==> src/rtl/io_port_pkg.sv <==
// Shared definitions for the I/O port bank: port-index sizing, empty/full flag
// polarity and flat-vector slice arithmetic.
package io_port_pkg;

    // A flag bit of 1 means the FIFO can be accessed (not empty / not full).
    localparam logic EF_READ_READY  = 1'b1;
    localparam logic EF_WRITE_READY = 1'b1;

    function automatic int unsigned idx_width(input int unsigned count);
        return (count > 1) ? unsigned'($clog2(count)) : 1;
    endfunction

    function automatic int unsigned slice_lsb(input int unsigned idx, input int unsigned width);
        return idx * width;
    endfunction

endpackage

==> src/rtl/io_port_decoder.sv <==
// Maps an operand address onto a port index within a contiguous port window.
module io_port_decoder
    import io_port_pkg::*;
#(
    parameter int unsigned ADDR_WIDTH = 10,
    parameter int unsigned BASE_ADDR  = 0,
    parameter int unsigned PORT_COUNT = 2,
    parameter int unsigned IDX_WIDTH  = idx_width(PORT_COUNT)
) (
    input  logic                  en,
    input  logic [ADDR_WIDTH-1:0] addr,
    output logic                  hit,
    output logic [IDX_WIDTH-1:0]  idx
);

    localparam logic [ADDR_WIDTH-1:0] BASE  = ADDR_WIDTH'(BASE_ADDR);
    localparam logic [ADDR_WIDTH:0]   COUNT = (ADDR_WIDTH + 1)'(PORT_COUNT);

    logic [ADDR_WIDTH-1:0] offset;

    always_comb begin
        offset = addr - BASE;
        hit    = en && (addr >= BASE) && ({1'b0, offset} < COUNT);
        idx    = IDX_WIDTH'(offset);
    end

endmodule

==> src/rtl/io_port_bank.sv <==
// Memory-mapped FIFO port bank with atomic read/write access, per-thread
// retry counting and sticky timeout flags.
module io_port_bank
    import io_port_pkg::*;
#(
    parameter int unsigned WORD_WIDTH        = 36,
    parameter int unsigned ADDR_WIDTH        = 10,
    parameter int unsigned READ_PORT_COUNT   = 2,
    parameter int unsigned READ_BASE_ADDR    = 0,
    parameter int unsigned WRITE_PORT_COUNT  = 2,
    parameter int unsigned WRITE_BASE_ADDR   = 0,
    parameter int unsigned THREAD_COUNT      = 8,
    parameter int unsigned THREAD_ADDR_WIDTH = 3,
    parameter int unsigned RETRY_WIDTH       = 8,
    parameter int unsigned RETRY_LIMIT       = 255
) (
    input  logic                                   clock,
    input  logic                                   reset,
    input  logic                                   read_en,
    input  logic [ADDR_WIDTH-1:0]                  read_addr,
    input  logic                                   write_en,
    input  logic [ADDR_WIDTH-1:0]                  write_addr,
    input  logic [WORD_WIDTH-1:0]                  write_data,
    input  logic [READ_PORT_COUNT-1:0]             io_in_EF,
    input  logic [WORD_WIDTH*READ_PORT_COUNT-1:0]  io_in,
    input  logic [WRITE_PORT_COUNT-1:0]            io_out_EF,
    input  logic [THREAD_COUNT-1:0]                clear_timeout,
    output logic [READ_PORT_COUNT-1:0]             io_rden,
    output logic [WRITE_PORT_COUNT-1:0]            io_wren,
    output logic [WORD_WIDTH*WRITE_PORT_COUNT-1:0] io_out,
    output logic [WORD_WIDTH-1:0]                  read_data,
    output logic                                   IO_ready,
    output logic [THREAD_ADDR_WIDTH-1:0]           thread_id,
    output logic [THREAD_COUNT-1:0]                io_timeout
);

    localparam int unsigned RIDX_W = idx_width(READ_PORT_COUNT);
    localparam int unsigned WIDX_W = idx_width(WRITE_PORT_COUNT);
    localparam logic [RETRY_WIDTH-1:0]       RETRY_MAX   = '1;
    localparam logic [RETRY_WIDTH-1:0]       LIMIT       = RETRY_WIDTH'(RETRY_LIMIT);
    localparam logic [THREAD_ADDR_WIDTH-1:0] LAST_THREAD = THREAD_ADDR_WIDTH'(THREAD_COUNT - 1);

    logic              rd_hit, wr_hit;
    logic [RIDX_W-1:0] rd_idx;
    logic [WIDX_W-1:0] wr_idx;
    logic              rd_ok, wr_ok, access_ready;

    logic [THREAD_ADDR_WIDTH-1:0]           thread_q, thread_d;
    logic [RETRY_WIDTH-1:0]                 retry_q [THREAD_COUNT];
    logic [RETRY_WIDTH-1:0]                 retry_d [THREAD_COUNT];
    logic [THREAD_COUNT-1:0]                timeout_q, timeout_d;
    logic [READ_PORT_COUNT-1:0]             rden_q, rden_d;
    logic [WRITE_PORT_COUNT-1:0]            wren_q, wren_d;
    logic [WORD_WIDTH*WRITE_PORT_COUNT-1:0] out_q, out_d;
    logic [WORD_WIDTH-1:0]                  rdata_q, rdata_d;
    logic                                   ready_q, ready_d;

    io_port_decoder #(
        .ADDR_WIDTH (ADDR_WIDTH),
        .BASE_ADDR  (READ_BASE_ADDR),
        .PORT_COUNT (READ_PORT_COUNT),
        .IDX_WIDTH  (RIDX_W)
    ) u_read_decoder (
        .en   (read_en),
        .addr (read_addr),
        .hit  (rd_hit),
        .idx  (rd_idx)
    );

    io_port_decoder #(
        .ADDR_WIDTH (ADDR_WIDTH),
        .BASE_ADDR  (WRITE_BASE_ADDR),
        .PORT_COUNT (WRITE_PORT_COUNT),
        .IDX_WIDTH  (WIDX_W)
    ) u_write_decoder (
        .en   (write_en),
        .addr (write_addr),
        .hit  (wr_hit),
        .idx  (wr_idx)
    );

    always_comb begin
        rd_ok        = !rd_hit || (io_in_EF[rd_idx] == EF_READ_READY);
        wr_ok        = !wr_hit || (io_out_EF[wr_idx] == EF_WRITE_READY);
        access_ready = rd_ok && wr_ok;

        thread_d = (thread_q == LAST_THREAD) ? '0 : thread_q + THREAD_ADDR_WIDTH'(1);

        retry_d = retry_q;
        if (access_ready) begin
            retry_d[thread_q] = '0;
        end else if (retry_q[thread_q] != RETRY_MAX) begin
            retry_d[thread_q] = retry_q[thread_q] + RETRY_WIDTH'(1);
        end

        // Set is level-driven by the registered count, so it overrides a clear.
        for (int unsigned th = 0; th < THREAD_COUNT; th++) begin
            timeout_d[th] = (retry_q[th] >= LIMIT) || (timeout_q[th] && !clear_timeout[th]);
        end

        rden_d  = '0;
        wren_d  = '0;
        out_d   = out_q;
        rdata_d = rdata_q;
        ready_d = access_ready;
        if (access_ready && rd_hit) begin
            rden_d[rd_idx] = 1'b1;
            rdata_d        = io_in[slice_lsb(rd_idx, WORD_WIDTH) +: WORD_WIDTH];
        end
        if (access_ready && wr_hit) begin
            wren_d[wr_idx] = 1'b1;
            out_d[slice_lsb(wr_idx, WORD_WIDTH) +: WORD_WIDTH] = write_data;
        end
    end

    always_ff @(posedge clock) begin
        if (reset) begin
            thread_q  <= '0;
            timeout_q <= '0;
            rden_q    <= '0;
            wren_q    <= '0;
            out_q     <= '0;
            rdata_q   <= '0;
            ready_q   <= 1'b0;
            for (int unsigned th = 0; th < THREAD_COUNT; th++) begin
                retry_q[th] <= '0;
            end
        end else begin
            thread_q  <= thread_d;
            timeout_q <= timeout_d;
            rden_q    <= rden_d;
            wren_q    <= wren_d;
            out_q     <= out_d;
            rdata_q   <= rdata_d;
            ready_q   <= ready_d;
            for (int unsigned th = 0; th < THREAD_COUNT; th++) begin
                retry_q[th] <= retry_d[th];
            end
        end
    end

    assign io_rden    = rden_q;
    assign io_wren    = wren_q;
    assign io_out     = out_q;
    assign read_data  = rdata_q;
    assign IO_ready   = ready_q;
    assign thread_id  = thread_q;
    assign io_timeout = timeout_q;

endmodule

==> config.mk <==
export PLATFORM = asap7
export DESIGN_NAME = io_port_bank
export DESIGN_NICKNAME = d
export VERILOG_FILES = /design/src/rtl/io_port_pkg.sv /design/src/rtl/io_port_decoder.sv /design/src/rtl/io_port_bank.sv
export SDC_FILE = /design/constraint.sdc
export NUM_CORES = 1
export LEC_CHECK = 0
export BUFFER_PORTS_ARGS = -buffer_cell BUFx2_ASAP7_75t_R
export CELL_PAD_IN_SITES_DETAIL_PLACEMENT = 0
export CELL_PAD_IN_SITES_GLOBAL_PLACEMENT = 2
export CORE_UTILIZATION = 37
export CORNER = TC
export DETAILED_ROUTE_END_ITERATION = 8
export GPL_ROUTABILITY_DRIVEN = 0
export PLACE_DENSITY_LB_ADDON = 0.1
export SLEW_MARGIN = 10
export SYNTH_ARGS = -nofsm -noshare
export SYNTH_HDL_FRONTEND = slang
export SYNTH_SLANG_ARGS = --single-unit
==> constraint.sdc <==
# times in ps, capacitances in fF
create_clock -name clock -period 770 [get_ports clock]
set_clock_uncertainty 5 [all_clocks]
set_input_delay 154 -clock clock [delete_from_list [all_inputs] [get_ports clock]]
set_output_delay 154 -clock clock [all_outputs]
set_load 3 [all_outputs]
Yosys cells after proc, flatten, opt, wreduce, memory -nomap -nowiden
Cells that the tools add are included.
Cells by class
  $add $sub $neg: 3
  multiply operators: 2
  divide/modulo/power cells: 0
  $lt $le $gt $ge: 16
  equality and inequality tests: 2
  shifts and indexed selects: 3
  mux-type cells: 17
  bitwise operators: 5
  reduce and logical (&&, ||, !) cells: 40
Operators by type and width (count)
  two-way mux 64 bit: 2
  bitwise mux 72 bit: 1
  variable shift 36 x 34 -> 72 bit (first input constant): 1
  variable part select 36 x 34 -> 72 bit: 1
  variable part select 72 x 8 -> 36 bit: 1
  bitwise AND 64 bit: 1
  bitwise mux 64 bit: 1
  >= comparator 8 bit (second input constant): 8
  inverter 64 bit: 1
  negator 7 -> 34 bit: 1
  binary-select mux 8 bit (select 3 bit): 1
  demux 8 bit (select 3 bit): 1
  two-way mux 8 bit: 3
  < comparator 10 x 2 -> 1 bit (second input constant): 2
  logical AND 1 bit: 16
  zero test 1 bit: 10
  logical OR 1 bit: 10
  multiplier 1 x 4 -> 5 bit (second input constant): 2
  adder 8 x 1 -> 8 bit (second input constant): 1
  inequality test 8 bit (second input constant): 1
  two-way mux 1 bit: 6
  OR reduction 2 bit: 3
  >= comparator 4 bit (second input constant): 1
  < comparator 1 x 2 -> 1 bit (second input constant): 2
  other kinds (8): 11
Word-level totals
  register bits after elaboration: 188
  latch bits: 0
  RAM bits: 0
  memory bits (read-only): 0
  input bits: 144
  logic and storage cells: 103
  memories: 0

Logic depth before layout (Yosys ltp)
  depth in word-level cells: 8
  gate-level depth with buffers: 12
  gate-level depth less buffers: 8

Hierarchy
From an unflattened synthesis, not the netlist that was laid out.
Unflattened totals
  cells, all modules: 1039
  area, all modules: 130.608 um2
By module, submodules not included
  io_port_bank: instances 1, cells each 1027, area each 129.645 um2
  io_port_decoder: instances 2, cells each 6, area each 0.481 um2

Worst setup path before layout
OpenSTA, ideal clock, no wires.
  kind: input-to-reg
  start point: in read_addr[3]
  end point: reg retry_q[19] in the netlist's numbering
  arrival time: 419.8 ps
  data required time: 747.6 ps
  setup slack: 327.9 ps
  stages: 10
  buffers on the path: 2
  path through: OR4x1 -> OR3x1 -> OR2x2 -> OAI22x1 -> AND3x1 -> AND2x4 -> BUFx6f -> BUFx6f -> OA211x2 -> AO21x2
On the way
  longest elaborated chain between the ends: 6
Ends and longest elaborated chain
  start, declared: RTL line io_port_bank.sv:20  | input logic [ADDR_WIDTH-1:0] read_addr,
  < comparator 10 x 2 -> 1 bit *: RTL line io_port_decoder.sv:23  | hit = en && (addr >= BASE) && ({1'b0, offset} < COUNT);
  logical AND 1 bit *: RTL line io_port_decoder.sv:23
  zero test 1 bit *: RTL line io_port_bank.sv:83  | rd_ok = !rd_hit || (io_in_EF[rd_idx] == EF_READ_READY);
  logical OR 1 bit *: RTL line io_port_bank.sv:83
  logical AND 1 bit *: RTL line io_port_bank.sv:85  | access_ready = rd_ok && wr_ok;
  two-way mux 64 bit / nonzero test 2 bit (equally long branches)
  end signal, assigned by index: RTL line io_port_bank.sv:137  | retry_q[th] <= retry_d[th];
  end, declared: RTL line io_port_bank.sv:49  | logic [RETRY_WIDTH-1:0] retry_q [THREAD_COUNT];
Every way passes the cells marked *; elsewhere a longest branch is shown, timed or not.
A chain may end at the register's enable or synchronous reset.

Worst setup path after layout
  start point: reg thread_q[2], in the netlist thread_id[2]
  end point: reg retry_q[36] in the netlist's numbering
On the way
  longest elaborated chain between the ends: 8
Ends and longest elaborated chain
  start, declared: RTL line io_port_bank.sv:48  | logic [THREAD_ADDR_WIDTH-1:0] thread_q, thread_d;
  start signal, assigned: RTL line io_port_bank.sv:129  | thread_q <= thread_d;
  inverter 3 -> 4 bit (not written as such) *: RTL line io_port_bank.sv:91, io_port_bank.sv:92, io_port_bank.sv:93
  binary-select mux 8 bit (select 3 bit) (tied with other cells): RTL line io_port_bank.sv:92, io_port_bank.sv:93
  two-way mux 8 bit (not written as such) / logical AND 1 bit (equally long branches): RTL line io_port_bank.sv:92, io_port_bank.sv:93, io_port_bank.sv:91
  two-way mux 8 bit (on tied branches): RTL line io_port_bank.sv:92, io_port_bank.sv:93, io_port_bank.sv:91
  adder 8 x 1 -> 8 bit / demux 8 bit (select 3 bit) (equally long branches): RTL line io_port_bank.sv:93, io_port_bank.sv:91
  bitwise mux 64 bit / inverter 64 bit (equally long branches)
  two-way mux 64 bit / bitwise AND 64 bit (equally long branches)
  two-way mux 64 bit: RTL line io_port_bank.sv:90  | if (access_ready) begin
Every way passes the cells marked *; elsewhere a longest branch is shown, timed or not. The select of a mux whose other input is x is not followed.

==> flow_summary_export.csv <==
group,metric,value,unit
run_status,status,"finished clean",
setup_path,critPathLaunch,"thread_id[2]$_SDFF_PP0_",
yosys,synth_nets,1222,
routing,drt-pass1-iter-count,4,
yosys,async_flop_share,0,
clock_tree,clk_path_buf_depth,2,
yosys,synth-seq-cells,188,
yosys,yosysMostFrequentCell,"DFFHQNx1",
sta,min_period,564.8,ps
sta,finalCritPeriodShare,0.7335,
grt,grt_pass1_vias,9665,
finish,layout-drive-gt1-share,0.4513,
routing,viasPerCell,7.298,
routing,vias,10546,
setup_path,cp.required,837,ps
grt,grt_pass1_wl,5291,um
yosys,synth_warnings,1,
sta,worst_slew_pin_slew,256.8,ps
run,maxCapViolCount,0,
routing,detail-route-antenna-nets,0,
placement,portBuffers,267,
sta,rsz0062_at_grt,"false",
routing,drc,0,
grt,grt-ovfl-total,0,
grt,grt_use_total,0.09598,
die,dieArea,443.8,um2
yosys,yosys.area.top_type,"DFFHQNx1",
placement,hpwl,2489,um
finish,synthToLayoutAreaGrowth,17.43,%
sta,whs,63.84,ps
power,power_frac_comb,0.093,
clock_tree,cts_tree,"done",
yosys,ys_types,40,
grt,grt_max_degree,92,
clock_tree,clk_pin_slew_worst_paths,19,ps
power,power.switching,0.1449,mW
sta,fmax,1771,MHz
yosys,postSynthCellCount,1078,
clock_tree,cts_resized,0,
die,core,359.3,um2
yosys,syn_area_per_cell,0.1248,um2
sta,setup_tns,0,ps
yosys,synth_top_flop_cell,"DFFHQNx1",
yosys,yosysSeqAreaShare,0.4075,
clock_tree,clockRootBuffer,"BUFx4",
clock_tree,cts.sink_count,188,
power,clkPwrFrac,0.427,
sta,finalSetupViolCount,0,
finish,finalInstanceArea,158.0,um2
power,power.total,0.6093,mW
routing,wl_per_cell,2.467,um
routing,routed_wl,3565,um
die,io_pins,268,
routing,route.m4.wl,335,um
clock_tree,ctsHoldBuffers,0,
setup_path,crit_arrival,632,ps
placement,dpl-instance-area,151.6,um2
hold_path,hp-class,"flop to flop",
clock_tree,htree_num_levels,4,
power,intPower,0.4643,mW
finish,diodes,0,
sta,timing.final.ws_setup,205.2,ps
yosys,synth_area,134.5,um2
clock_tree,cts_inserted_buffers,17,
yosys,synthTopCellsByCount,"188 x DFFHQNx1, 163 x INVx1, 156 x OA211x2, 97 x NAND2x1, 88 x AO21x1",
routing,highest_layer,"M5",
routing,drt_iter0_drc,183,
clock_tree,insertion_delay,89,ps
sta,report.final.slew_viol_count,0,
setup_path,crit_path_end_kind,"flop",
die,die_w,21.07,um
die,die_y,21.07,um
finish,fin_nets,1436,
sta,slew_headroom,0.1975,
placement,place_ws,168.9,ps
finish,final_util,0.4397,
sta,hold_violations,0,
setup_path,startpoint_type,"flop",
power,seq_power_share,0.479,
die,rows,70,
yosys,ys_top_cells_by_area,"DFFHQNx1 41%, OA211x2 14%, NAND2x1 6.3%, AO21x1 5.7%, INVx1 5.3%",
power,p_leak,159.0,nW
setup_path,r2r-start,"thread_id[2]$_SDFF_PP0_",
routing,wl_m3,1603,um
setup_path,critPathMaxFanout,25,
routing,wl_m2,1446,um
power,switching_share,0.2378,
yosys,synth_top_area_frac,0.4075,
setup_path,worst-setup-path-type,"flop to flop",
placement,place_inst,1413,
clock_tree,cts_setup_buffers,0,
power,p_per_area,3857,nW/um2
finish,fillCellCount,1969,
hold_path,hold_path_startpoint,"io_timeout[6]$_SDFF_PP0_",
finish,stdcell_count,1445,
power,ir_drop,0.001744,V
die,initial_core_util,0.3744,
[worst max-delay path, stage by stage, from the launching register on]
cell and delay [ps]:
DFFHQNx1 121, NOR2x2 51, OA211x2 53, OR4x1 46, AND5x2 40, NAND2x1 92, BUFx3 66, AND4x1 41
OA21x2 22
[cells by family (layout without fill, tap and decap cells)]
kind of cell,count (synthesis),count (layout),synth area share
buffers and inverters,247,474,0.1097
DFF,188,188,0.4075
AOI/OAI and AO/OA,324,324,0.2617
and+or+nand+nor,313,313,0.2140
xor gates and xnor gates,6,6,0.007154
[state kept, by name (all words and copies together) (netlist names)]
signal      flops
IO_ready        1
io_rden         2
io_out         72
thread_id       3
retry_q        64
read_data      36
io_wren         2
io_timeout      8
[power by group through the flow]
| stage | Sequential [mW] | Combinational (mW) | Clock [mW] |
|---|---|---|---|
| 6_report | 0.292 | 0.0568 | 0.260 |
| 2_1_floorplan | 0.302 | 0.0426 | 0 |
| 3_3_place_gp | 0.303 | 0.0570 | 0 |
| 4_1_cts | 0.292 | 0.0570 | 0.264 |
| 5_1_grt | 0.292 | 0.0597 | 0.273 |
| 3_5_place_dp | 0.303 | 0.0569 | 0 |
[path summary, 6_finish.rpt]
path / end / slack, ps / cells past startpoint
setup / recovery: retry_q[36]$_SDFFE_PP0P_ / 205 / 8
hold / removal: io_timeout[6]$_SDFF_PP0_ / 64 / 2
setup reg to reg: retry_q[36]$_SDFFE_PP0P_ / 205 / 8
hold reg to reg: io_timeout[6]$_SDFF_PP0_ / 64 / 2
[cells in the final DEF (no fill, tap or decap), types with 10 or more instances in the layout]
cell	n
NAND2x1	97
OR3x1	58
OA211x2	156
AND4x1	11
AOI21x1	32
BUFx10	17
INVx1	162
DFFHQNx1	188
AND2x2	74
OR4x1	31
AO21x1	88
OA21x2	18
AO21x2	10
BUFx2	268
NOR2x1	14
[layout make-up]
type                    count  area, um2  area share
clock buffers              24      5.190     0.03286
clock inverters             8      1.152    0.007292
inverters                 166      7.407     0.04689
multi-input cells         643      64.94      0.4111
flip-flops and latches    188      54.82      0.3471
well taps                 140      4.082     0.02584
repair buffers            276      20.37      0.1289
[metal layers]
metal	track usage	up-vias
M1	-	4104
M2	0.2192	5649
M3	0.1801	628
M4	0.03571	165
M5	0.03664	0
M6	0	0
M7	0	-
Power figures use the tool's default switching activity.
